===== src/rtl/mips_cpu_bus_pkg.sv =====
// Shared types and default widths for the MIPS CPU memory-bus arbiter.
package mips_cpu_bus_pkg;

   localparam int unsigned ADDR_W = 32;
   localparam int unsigned DATA_W = 32;

   typedef enum logic [1:0] {
      IDLE  = 2'd0,
      GNT_I = 2'd1,
      GNT_D = 2'd2
   } arb_state_t;

   typedef enum logic {
      PORT_I = 1'b0,
      PORT_D = 1'b1
   } port_t;

   // The port that should win a tie when p was granted last.
   function automatic port_t other_port(input port_t p);
      return (p == PORT_I) ? PORT_D : PORT_I;
   endfunction

endpackage


===== src/rtl/mips_cpu_arb_pick.sv =====
// Combinational winner selection from the two request lines and the last-granted port.
module mips_cpu_arb_pick
   import mips_cpu_bus_pkg::*;
(
   input  logic i_req,
   input  logic d_req,
   input  logic last_gnt,
   output logic any_req,
   output logic winner
);

   always_comb begin
      any_req = i_req | d_req;
      winner  = 1'(PORT_D);
      if (i_req && d_req) begin
         winner = 1'(other_port(port_t'(last_gnt)));
      end else if (i_req) begin
         winner = 1'(PORT_I);
      end
   end

endmodule


===== src/rtl/mips_cpu_bus_arbiter.sv =====
// Two-port (fetch / data) to single memory-bus arbiter.
// Define ARB_RR_EN for round-robin tie breaking; otherwise the data port always wins ties.
module mips_cpu_bus_arbiter #(
   parameter int unsigned ADDR_W = mips_cpu_bus_pkg::ADDR_W,
   parameter int unsigned DATA_W = mips_cpu_bus_pkg::DATA_W
) (
   input  logic                clk,
   input  logic                rst_n,

   input  logic                i_read,
   input  logic [ADDR_W-1:0]   i_address,
   output logic                i_waitrequest,
   output logic [DATA_W-1:0]   i_readdata,

   input  logic                d_read,
   input  logic                d_write,
   input  logic [DATA_W/8-1:0] d_byteenable,
   input  logic [ADDR_W-1:0]   d_address,
   input  logic [DATA_W-1:0]   d_writedata,
   output logic                d_waitrequest,
   output logic [DATA_W-1:0]   d_readdata,

   output logic                m_read,
   output logic                m_write,
   output logic [DATA_W/8-1:0] m_byteenable,
   output logic [ADDR_W-1:0]   m_address,
   output logic [DATA_W-1:0]   m_writedata,
   input  logic                m_waitrequest,
   input  logic [DATA_W-1:0]   m_readdata
);

   import mips_cpu_bus_pkg::*;

   localparam int unsigned BE_W = DATA_W / 8;

   arb_state_t state;
   logic       last_gnt;
   logic       any_req;
   logic       winner;
   logic       done;

   // A grant ends in the cycle the memory bus stops stalling.
   assign done = (state != IDLE) && !m_waitrequest;

   mips_cpu_arb_pick u_pick (
      .i_req    (i_read),
      .d_req    (d_read | d_write),
      .last_gnt (last_gnt),
      .any_req  (any_req),
      .winner   (winner)
   );

`ifdef ARB_RR_EN
   // Starts at the data port so the fetch port takes the first tie.
   always_ff @(posedge clk or negedge rst_n) begin
      if (!rst_n) begin
         last_gnt <= 1'(PORT_D);
      end else if (done) begin
         last_gnt <= (state == GNT_I) ? 1'(PORT_I) : 1'(PORT_D);
      end
   end
`else
   // Pretending the fetch port always went last hands every tie to the data port.
   assign last_gnt = 1'(PORT_I);
`endif

   // Grant FSM; a grant is held until completion even if the request drops.
   always_ff @(posedge clk or negedge rst_n) begin
      if (!rst_n) begin
         state <= IDLE;
      end else begin
         case (state)
            IDLE: begin
               if (any_req) begin
                  state <= (winner == 1'(PORT_D)) ? GNT_D : GNT_I;
               end
            end
            GNT_I, GNT_D: begin
               if (!m_waitrequest) begin
                  state <= IDLE;
               end
            end
            default: state <= IDLE;
         endcase
      end
   end

   // Bus steering and stall generation from the current grant.
   always_comb begin
      m_read        = 1'b0;
      m_write       = 1'b0;
      m_byteenable  = '0;
      m_address     = '0;
      m_writedata   = '0;
      i_waitrequest = 1'b1;
      d_waitrequest = 1'b1;
      case (state)
         GNT_I: begin
            m_read        = 1'b1;
            m_byteenable  = {BE_W{1'b1}};
            m_address     = i_address;
            i_waitrequest = m_waitrequest;
         end
         GNT_D: begin
            // A simultaneous read and write is treated as a write.
            m_write       = d_write;
            m_read        = d_read & ~d_write;
            m_byteenable  = d_byteenable;
            m_address     = d_address;
            m_writedata   = d_writedata;
            d_waitrequest = m_waitrequest;
         end
         default: begin
         end
      endcase
   end

   assign i_readdata = m_readdata;
   assign d_readdata = m_readdata;

endmodule


===== config.mk =====
export PLATFORM = asap7
export DESIGN_NAME = mips_cpu_bus_arbiter
export DESIGN_NICKNAME = d
export VERILOG_FILES = /design/src/rtl/mips_cpu_bus_pkg.sv /design/src/rtl/mips_cpu_arb_pick.sv /design/src/rtl/mips_cpu_bus_arbiter.sv
export SDC_FILE = /design/constraint.sdc
export NUM_CORES = 1
export LEC_CHECK = 0
export BUFFER_PORTS_ARGS = -buffer_cell BUFx2_ASAP7_75t_R
export CORE_AREA = 0.8 0.8 8.8 9
export CORNER = BC
export CTS_BUF_LIST = BUFx8_ASAP7_75t_R
export DETAILED_ROUTE_END_ITERATION = 10
export DIE_AREA = 0 0 9.6 9.8
export GPL_ROUTABILITY_DRIVEN = 0
export MAX_ROUTING_LAYER = M5
export PLACE_DENSITY = 0.8
export SETUP_SLACK_MARGIN = 2.0
export SYNTH_ARGS = -nofsm -noshare
export SYNTH_HDL_FRONTEND = slang
export SYNTH_HIERARCHICAL = 1
export SYNTH_MINIMUM_KEEP_SIZE = 0
export SYNTH_SLANG_ARGS = --single-unit

===== constraint.sdc =====
# times in ps, capacitances in fF
create_clock -name clk -period 200 [get_ports clk]
set_input_delay 10 -clock clk [delete_from_list [all_inputs] [get_ports clk]]
set_output_delay 10 -clock clk [all_outputs]
set_load 10 [all_outputs]

==> impl_results.md, run 1 <==
- Max Freq: 5120 MHz
- Number of nets in the final layout: 417
- Fraction of the cycle the final worst path needs: 0.977
- Total power divided by cell area: 53900 nW/µm²
- Rel. slew slack: 0.799
- Final hold violation count: 0
- Final Instance Area: 25.9 µm²
- Area of placed instances: between 20 and 30 µm²
- Total gr overflow: 0
- Peak supply drop: 0.00849 V
- Sequential-to-total area share from yosys stat: 0.0453
- Overall via count from detail_route: about 2k
- Pin slew with the least headroom to its limit: 64.3 ps
- DRT Wirelength: between 500 and 600 µm
- Critical path fanouts, max: 38
- Unrepaired setup endpoints after global routing: no
- Count of input and output buffers: approximately 180
- Number of buffers created by CTS: 3
- Crit path launch type: flip-flop
- Required time worst endpoint: 190 ps
- Post-route minimum period: between 150 and 200 ps
- Kind of capture point of the worst setup path: output pin
- Std-Cell Rows: 30
- Horizontal die dimension: between 9 and 10 µm
- Total Routing Usage GR: 0.0911
- Result of the run: finished, final reports clean
- Area growth from synthesis to layout: 54.5%
- Number of global-route vias before repair: about 2.0k
- Wire length of the first global-routing pass: roughly 890 µm
- Count of maximum capacitance violations: 0
- Area of the multi-input gates: between 9 and 10 µm²
- Initial core utilization: 0.261
- Clock latency at the later pin of the worst-skew pair: a little over 30 ps
- Top register by number of flip-flops: state
- Final antenna-violating net count: 0
- Count of unique library cells instantiated by Yosys: 20
- Register bit total from synthesis: 2
- Worst Skew: 0.323 ps
- Core Area: roughly 64 µm²
- Clock tree sinks: 2
- Drt first-iter violations: 40
- Clock slew seen by the registers of the worst setup and hold paths: approximately 6 ps
- Bufs on Longest Clock Path: 2
- End-of-flow core utilization: 0.402
- Layout cell share with drive strength beyond 1: 0.776
- H-tree depth reported by CTS: 1
- Largest registers: state (2)
- Setup TNS: 0 ps
- Worst hold path class: input port to flip-flop
- Wire per inst: between 1.5 and 2 µm
- Mean Syn Cell Area: 0.0991 µm²
- Cell chosen for the clock root: BUFx8
- Y dimension of the die: 9.80 µm
- Post-DR vias/cell: 5.99
- Post-Synthesis Cells: 169
- Final setup violation count: 0
- Count of antenna diodes in the layout: 0
- Setup CP Type: flip-flop to output pin
- Detailed-route DRC error count: 0
- TritonCTS clock tree: built
- Iteration count of the initial detailed-routing pass: 2
- Syn. warnings: 33
- Die ar.: 94.1 µm²
- Number of flip-flops in the largest register: 2
- Sequential cell area: approximately 0.76 µm²
- Pleak: between 15 and 20 nW
- Post-CTS setup buffer count: 0
- Post-synthesis instance area: between 15 and 20 µm²
- HPWL after DPL: 507 µm
- I/O pins: approximately 270
- Count of pins over their slew limit: 0
- Pin count of the biggest net entering global routing: 39
- Critical Path AT: roughly 190 ps
- Fill count: 307
==> path summary, 6_finish.rpt <==
kind,start,end,slack [ps],cells after the start
worst min-delay path,i_read,state[1],4,3
worst min register to register,state[1],state[1],79,2
worst max register to register,state[0],state[0],53,3
min in group asynchronous,rst_n,state[1],6,4
max in group asynchronous,rst_n,state[0],183,4
worst max-delay path,state[1],m_address[7],5,4
==> synthesized netlist by cell type <==
cell type,number,area [µm²]
AO22x1,17,2.23
OR3x1,2,0.175
AO22x2,15,2.19
INVx2,1,0.0583
OAI21x1,1,0.117
AO32x1,2,0.233
AND3x1,33,2.89
AND2x2,2,0.175
INVx4,1,0.0875
BUFx12f,3,0.787
DFFASRHQNx1,2,0.758
AO21x2,5,0.510
BUFx6f,4,0.583
AND2x4,2,0.292
BUFx2,72,5.25
TIEHIx1,1,0.0437
TIELOx1,1,0.0437
INVx3,1,0.0729
INVx1,2,0.0875
OR2x2,2,0.175
==> timing repair <==
item / CTS / global route
hold buffers: 4 / 0
gates resized for setup: 0 / 2
setup endpoints to repair: 0 / 25
hold endpoints to repair: 4 / 0
==> worst max-delay path, stage by stage (launching register included) <==
cell and delay, ps:
DFFASRHQNx1 52, INVx3 9, AND2x4 24, AO22x1 30, BUFx2 26
==> report_power, final <==
part / leakage [nW] / internal [mW] / switching, mW / total (mW)
Sequential: 0.224 / 0.0228 / 0.0105 / 0.0334
Combinational: 14.5 / 0.374 / 0.909 / 1.28
Clock: 0.457 / 0.0673 / 0.0107 / 0.0780
==> layout make-up <==
class / count / share of cell area
Inverter: 5 / 0.0118
Timing Repair Buffer: 183 / 0.518
Multi-Input combinational cell: 81 / 0.348
Clock buffer: 3 / 0.0203
Tie cell: 3 / 0.00507
Tap cell: 60 / 0.0676
Sequential cell: 2 / 0.0293
==> per-stage QoR <==
stage                     setup slack (ps)  cells  total power [mW]  hold slack, ps
after detailed placement              35.4    330              1.32            3.44
after floorplan                       47.4    170              1.23           -6.90
after CTS                             4.72    337              1.40            4.71
after global routing                  2.04    337              1.43            5.33
final                                 4.52    337              1.39            4.22
after global placement                40.3    330              1.31            3.29
==> layout by cell type, fill, tap and decap left out, drive strengths merged <==
cell type and instances:
AND3 33, OAI21 1, DFFASRHQN 2, AO32 2, AO22 32, TIEHI 2
OR2 2, AND2 4, AO21 5, OR3 2, TIELO 1, BUF 186
INV 5
==> per-layer routing <==
layer	GRT usage	share of wire	wire [µm]
M2	0.130	0.32	189
M3	0.117	0.34	202
M4	0.0515	0.21	127
M5	0.0520	0.13	76
M6	-	0	0
M7	-	0	0
==> logic make-up (layout without fill, tap and decap cells) <==
group | Yosys count | in the layout | share of synthesized area
buffers and inverters | 84 | 191 | 0.413
and+or+nand+nor | 41 | 41 | 0.221
AOI/OAI and AO/OA | 40 | 40 | 0.315
other | 2 | 3 | 0.00522
DFF | 2 | 2 | 0.0453
Power figures use the tool's default switching activity.
==> inputs of run 2 (changes only) <==
--- a/config.mk
+++ b/config.mk
@@ -8,7 +8,6 @@
 export BUFFER_PORTS_ARGS = -buffer_cell BUFx2_ASAP7_75t_R
 export CORE_AREA = 0.8 0.8 8.8 9
 export CORNER = BC
-export CTS_BUF_LIST = BUFx8_ASAP7_75t_R
 export DETAILED_ROUTE_END_ITERATION = 10
 export DIE_AREA = 0 0 9.6 9.8
 export GPL_ROUTABILITY_DRIVEN = 0
==> run 2 against run 1 <==
Net effect:
- combinational power hardly changed
- first-iteration DRC count is 15% higher
- worst setup slack better by 4.2 ps
- non-clock buffer count is 2 lower
- critical endpoint is now m_writedata[4]
- highest routed layer unchanged
- global-route usage is 0.16 points lower
- clock skew is 0.26 ps higher
==> impl_results.md, run 2 (same netlist as run 1, synthesis figures left out) <==
- Area of the multi-input gates: approximately 9 µm²
- Standard cell with the maximum stage delay on the critical path: DFFASRHQNx1
- Leading cell types in the layout, fill and taps excluded: 182 x BUFx2, 33 x AND3x1, 17 x AO22x1
- Final Instance Area: roughly 25 µm²
- Final hold violation count: 0
- Pwr Total: between 1 and 1.5 mW
- Drt first-iter violations: between 40 and 50
- Top register by number of flip-flops: state
- Die ar.: 94.1 µm²
- Crit path launch type: flip-flop
- Worst hold path class: input port to asynchronous set/reset pin
- Area of placed instances: 25.0 µm²
- Final setup violation count: 0
- Critical path fanouts, max: 34
- Result of the run: finished, final reports clean
- Count of pins over their slew limit: 0
- Setup CP Type: flip-flop to output pin
- Critical Path, Cell by Cell: INVx3 -> BUFx3 -> AND3x1 -> BUFx2
- Sw power: about 900 µW
- Layout cell share with drive strength beyond 1: 0.775
- Area growth from synthesis to layout: 51.4%
- Post-CTS setup buffer count: 0
- Y dimension of the die: between 9 and 10 µm
- Required time worst endpoint: roughly 190 ps
- Pin slew with the least headroom to its limit: approximately 65 ps
- Setup TNS: 0 ps
- Number of buffers created by CTS: 3
- Number of nets in the final layout: slightly above 400
- HPWL after DPL: 507 µm
- Fraction of the cycle the final worst path needs: 0.956
- Total of cells resized after clock tree synthesis: 0
- Number of flip-flops in the largest register: 2
- Total of hold buffers inserted after clock tree synthesis: 2
- Clock latency at the later pin of the worst-skew pair: 24 ps
- Bufs on Longest Clock Path: 2
- Detailed-routing wirelength on M2: 186 µm
- Fill count: ~300
- Clock slew seen by the registers of the worst setup and hold paths: ~5.4 ps
- Share of power burned in combinational logic: 0.954
- Post-DR vias/cell: 5.87
- Pleak: around 15 nW
- Kind of capture point of the worst setup path: output pin
- Worst Skew: between 0.5 and 0.6 ps
- Horizontal die dimension: 9.60 µm
- DRT Wirelength: between 500 and 600 µm
- Cell chosen for the clock root: BUFx2
- Sequential cell area: 0.758 µm²
- Final antenna-violating net count: 0
- I/O pins: ~270
- Core Area: 64.3 µm²
- Post-route minimum period: around 190 ps
- Wire length of the first global-routing pass: roughly 880 µm
- Rel. slew slack: 0.798
- Std-Cell Rows: 30
- Peak supply drop: 0.00763 V
- Internal power: between 400 and 500 µW
- Clock tree sinks: 2
- Total Routing Usage GR: 0.0895
- Crit-path max cell delay: about 52 ps
- Count of antenna diodes in the layout: 0
- Switching Fraction: 0.691
- Initial core utilization: 0.261
- Count of maximum capacitance violations: 0
- Count of input and output buffers: between 150 and 200
- H-tree depth reported by CTS: 1
- Critical Path AT: 181 ps
- Wire length on M3: between 150 and 200 µm
- Iteration count of the initial detailed-routing pass: 3
- Overall via count from detail_route: 1967
- Largest registers: state (2)
- TritonCTS clock tree: built
- Detailed-route DRC error count: 0
- Clock Power Share: 0.021
- Proportion of power drawn by flip-flops and latches: 0.025
- Unrepaired setup endpoints after global routing: no
- Total gr overflow: 0
- Routed length on M4: 127 µm
- Wire per inst: roughly 1.8 µm
- Total power divided by cell area: approximately 53000 nW/µm²
- Pin count of the biggest net entering global routing: 39
- Max Freq: 5230 MHz
- Number of global-route vias before repair: just over 2k
- Most common library cell in the layout ignoring fill and taps: BUFx2
-- run 2: cell types whose count changed in the layout (fill, tap and decap cells not counted), sizes merged --
cell	delta
BUF	-2
-- run 2: worst paths after layout --
path                          startpoint             end  slack, ps  depth (start not counted)
max                             state[1]  m_writedata[4]          9                          4
min                                rst_n        state[1]        0.7                          3
max reg2reg                     state[0]        state[0]         53                          3
min reg2reg                     state[1]        state[1]         78                          2
max in group asynchronous          rst_n        state[0]        188                          3
min in group clk           m_waitrequest        state[1]          4                          2
-- run 2: layout make-up --
class                   instances  share of cell area
repair buffers                181               0.521
multi-input cells              81               0.354
well taps                      60              0.0690
flip-flops and latches          2              0.0299
inverters                       5              0.0121
clock buffers                   3             0.00862
tie cells                       3             0.00517
-- run 2: worst max-delay path: cells and delay by family, from the launching register on --
family,cells,cell delay [ps]
buf+inv,3,68
simple gates,1,26
flops,1,52
-- run 2: power groups by stage --
stage / Sequential (mW) / Combinational (mW) / Clock, mW
after floorplan: 0.0304 / 1.20 / 0
after CTS: 0.0335 / 1.28 / 0.0284
after global placement: 0.0332 / 1.28 / 0
after global routing: 0.0338 / 1.31 / 0.0299
final: 0.0333 / 1.28 / 0.0278
after detailed placement: 0.0336 / 1.28 / 0
-- run 2: metrics by stage --
stage	worst slack [ps]	hold WS, ps	util	cells
after detailed placement	35.4	3.44	0.389	330
after global routing	3.03	0.340	0.395	335
after global placement	40.3	3.29	0.389	330
after CTS	9.78	0.490	0.395	335
after floorplan	47.4	-6.90	-	170
final	8.71	0.697	0.395	335
-- run 2: routing by layer --
metal  GRT usage  part of all wire  up-vias
M7             -                 0        -
M6             -                 0        0
M5        0.0502              0.13        0
M4        0.0511              0.22      173
M3         0.116              0.34      213
M2         0.127              0.32      840
M1             -                 -      741
==> inputs of run 3 (changes only) <==
--- a/config.mk
+++ b/config.mk
@@ -6,16 +6,14 @@
 export NUM_CORES = 1
 export LEC_CHECK = 0
 export BUFFER_PORTS_ARGS = -buffer_cell BUFx2_ASAP7_75t_R
-export CORE_AREA = 0.8 0.8 8.8 9
+export CORE_MARGIN = 0.75
+export CORE_UTILIZATION = 24
 export CORNER = BC
 export DETAILED_ROUTE_END_ITERATION = 10
-export DIE_AREA = 0 0 9.6 9.8
 export GPL_ROUTABILITY_DRIVEN = 0
 export MAX_ROUTING_LAYER = M5
-export PLACE_DENSITY = 0.8
+export PLACE_DENSITY = 0.78
 export SETUP_SLACK_MARGIN = 2.0
 export SYNTH_ARGS = -nofsm -noshare
 export SYNTH_HDL_FRONTEND = slang
-export SYNTH_HIERARCHICAL = 1
-export SYNTH_MINIMUM_KEEP_SIZE = 0
 export SYNTH_SLANG_ARGS = --single-unit
==> constraint.sdc (replaced) <==
# times in ps, capacitances in fF
create_clock -name clk -period 150 [get_ports clk]
set_input_delay 7.5 -clock clk [delete_from_list [all_inputs] [get_ports clk]]
set_output_delay 7.5 -clock clk [all_outputs]
set_load 10 [all_outputs]
==> run 3 against run 2 <==
Net effect:
- the flow now finishes with violations (negative setup slack)
- cell count grew 1.8%
- worst setup slack worse by 24 ps
- area after synthesis down 5.4%
- clock-buffer cell count unchanged
- sequential share of layout area decreased by 0.62 points
- first-iteration DRC count fell by 22%
- synthesized cell count fell by 3.0%
- via count is 5.7% higher
- final area grew 26%
- total power fell by 31%
==> impl_results.md, run 3 <==
- Result of the run: complete, but fails checks
- Failing checks: negative setup slack
- Area of placed instances: 25.4 µm²
- Syn. warnings: 1
- Crit-path max cell delay: approximately 50 ps
- Horizontal die dimension: 9.63 µm
- Post-DR vias/cell: between 6 and 7
- I/O pins: between 200 and 300
- Overall via count from detail_route: 2080
- Crit path launch type: flip-flop
- Total gr overflow: 0
- Final hold violation count: 0
- Most instantiated cells after synthesis: 70 x BUFx2, 33 x AND3x1, 25 x AO22x2, 7 x AO22x1, 5 x AO21x1
- Largest registers: state (2)
- Rel. slew slack: 0.894
- DRT Wirelength: between 600 and 700 µm
- Clock tree sinks: 2
- Share of flip-flops with an asynchronous set or reset after synthesis: 1.00
- Final hold slack: between 7 and 8 ps
- Core Area: between 60 and 70 µm²
- Total Routing Usage GR: 0.108
- Wire length of the first global-routing pass: 976 µm
- Pin count of the biggest net entering global routing: 36
- Synth top area cells: BUFx2 32%, AO22x2 23%, AND3x1 18%, AO22x1 5.8%, DFFASRHQNx1 4.8%
- Count of antenna diodes in the layout: 0
- Critical Path AT: approximately 160 ps
- Critical Path, Cell by Cell: INVx3 -> AND2x4 -> AO22x1 -> BUFx6f
- Required time worst endpoint: 143 ps
- Most common library cell in the layout ignoring fill and taps: BUFx2
- Number of nets in the final layout: about 420
- Worst setup path start: state[1]
- Detailed-route DRC error count: 0
- Leading cell types in the layout, fill and taps excluded: 111 x BUFx2, 76 x BUFx6f, 33 x AND3x1
- Number of buffers created by CTS: 3
- Die ar.: approximately 93 µm²
- Count of placed standard cells including taps: between 300 and 400
- HPWL after DPL: about 520 µm
- Peak supply drop: between 0.003 and 0.004 V
- Least setup slack across all paths after layout: -15.6 ps
- Kind of capture point of the worst setup path: output pin
- TritonCTS clock tree: built
- Max Freq: between 6000 and 7000 MHz
- Final antenna-violating net count: 0
- Clock latency at the later pin of the worst-skew pair: around 24 ps
- Number of global-route vias before repair: 2146
- Fill count: 305
- Mean Syn Cell Area: between 0.09 and 0.1 µm²
- Count of unique library cells instantiated by Yosys: 18
- Total power divided by cell area: roughly 29000 nW/µm²
- Pin slew with the least headroom to its limit: 33.8 ps
- Bufs on Longest Clock Path: 2
- Sequential-to-total area share from yosys stat: 0.0478
- Area share of the largest cell type after synthesis: 0.322
- Most used DFF post-synth: DFFASRHQNx1
- Y dimension of the die: between 9 and 10 µm
- Count of input and output buffers: 177
- Std-Cell Rows: 29
- Non-Filler Instances: between 300 and 400
- Cell chosen for the clock root: BUFx2
- Unrepaired setup endpoints after global routing: yes
- Initial core utilization: 0.250
- Depth of the worst register-to-register path: 4
- Worst Skew: ~0.51 ps
- Post-route minimum period: 166 ps
- Area growth from synthesis to layout: 102%
- Final Instance Area: around 32 µm²
- Startpoint of the lowest-slack register-to-register path: state[1]
- Iteration count of the initial detailed-routing pass: 2
- Layout cell share with drive strength beyond 1: 0.830
- Drt first-iter violations: 36
- Pleak: 23.1 nW
- Worst reg2reg path endpoint: state[1]
- Count of maximum capacitance violations: 0
- Top register by number of flip-flops: state
- Critical path fanouts, max: 18
- Register bit total from synthesis: 2
- Fraction of the cycle the final worst path needs: 1.10
- Pre-CTS WS: -5.40 ps
- Cell with the most instances after synthesis: BUFx2
- Worst hold path class: input port to flip-flop
- Post-Synthesis Cells: approximately 160
- Cell type with the largest total area after synthesis: BUFx2
- Clock slew seen by the registers of the worst setup and hold paths: between 5 and 6 ps
- Endpoint of the worst setup timing path: m_address[3]
- Setup slack, reg-to-reg: between 8 and 9 ps
- Final setup violation count: 71
- Number of flip-flops in the largest register: 2
- Post-synthesis instance area: 15.8 µm²
- Wire per inst: 2.03 µm
- Count of pins over their slew limit: 0
- Setup CP Type: flip-flop to output pin
- Standard cell with the maximum stage delay on the critical path: DFFASRHQNx1
- H-tree depth reported by CTS: 1
run 3: changes by cell type after synthesis, moves of 2 or more:
cell	change
AO22x1	-10
AO22x2	+10
AO21x1	+5
AO21x2	-5
BUFx12f	-3
BUFx3	+3
AO32x1	-2
BUFx2	-2
OR2x2	-2
run 3: cell families after synthesis:
| group | synth area share |
|---|---|
| buffers and inverters | 0.389 |
| DFF | 0.0478 |
| other | 0.00276 |
| AOI/OAI and AO/OA | 0.329 |
| and+or+nand+nor | 0.231 |
run 3: worst min-delay path by stage:
stage | start | end | slack [ps] | cells past startpoint
after floorplan | rst_n | state[0] | -9 | 0
after global placement | rst_n | state[0] | 1 | 1
after detailed placement | rst_n | state[0] | 1 | 1
after CTS | m_waitrequest | state[1] | 7 | 2
after global routing | m_waitrequest | state[1] | 7 | 2
final | m_waitrequest | state[1] | 7 | 2
run 3: metrics by stage:
step	util	power (mW)	setup TNS (ps)
finish	0.504	0.919	-916
global route	0.504	0.940	-1326
CTS	0.503	0.914	-876
detailed placement	0.401	0.693	-148
global placement	0.401	0.690	-113
floorplan	-	0.682	0
run 3: report_power, final:
| group | total [mW] | internal (mW) | switching [mW] |
|---|---|---|---|
| registers | 0.0212 | 0.0181 | 0.00306 |
| logic | 0.861 | 0.374 | 0.487 |
| clock network | 0.0366 | 0.0261 | 0.0105 |
run 3: area by class of cell:
| type | count | area [µm²] | area share |
|---|---|---|---|
| Sequential cell | 2 | 0.758 | 0.0237 |
| Inverter | 4 | 0.219 | 0.00684 |
| Timing Repair Buffer | 191 | 19.8 | 0.619 |
| Tie cell | 2 | 0.0875 | 0.00273 |
| Tap cell | 58 | 1.69 | 0.0529 |
| Multi-Input combinational cell | 81 | 9.21 | 0.288 |
| Clock buffer | 3 | 0.219 | 0.00684 |
run 3: worst max-delay path: cells and delay by family, from the launching register on:
family                 cells  cell delay [ps]
AO/OA/AOI/OAI              1               25
buffers and inverters      2               32
flip-flops                 1               50
AND/OR/NAND/NOR            1               26
run 3: metal layers:
| metal | wire length [µm] | GRT usage |
|---|---|---|
| M3 | 271 | 0.152 |
| M4 | 121 | 0.0522 |
| M7 | 0 | - |
| M5 | 85 | 0.0564 |
| M2 | 212 | 0.152 |
| M6 | 0 | - |
run 3: timing repair:
action	CTS	global route
hold buffers	3	0
resized for setup	228	5
endpoints found under the hold margin	2	0
pin swaps	4	19
endpoints found under the setup margin	71	73
setup buffers	2	0
gates cloned	2	1
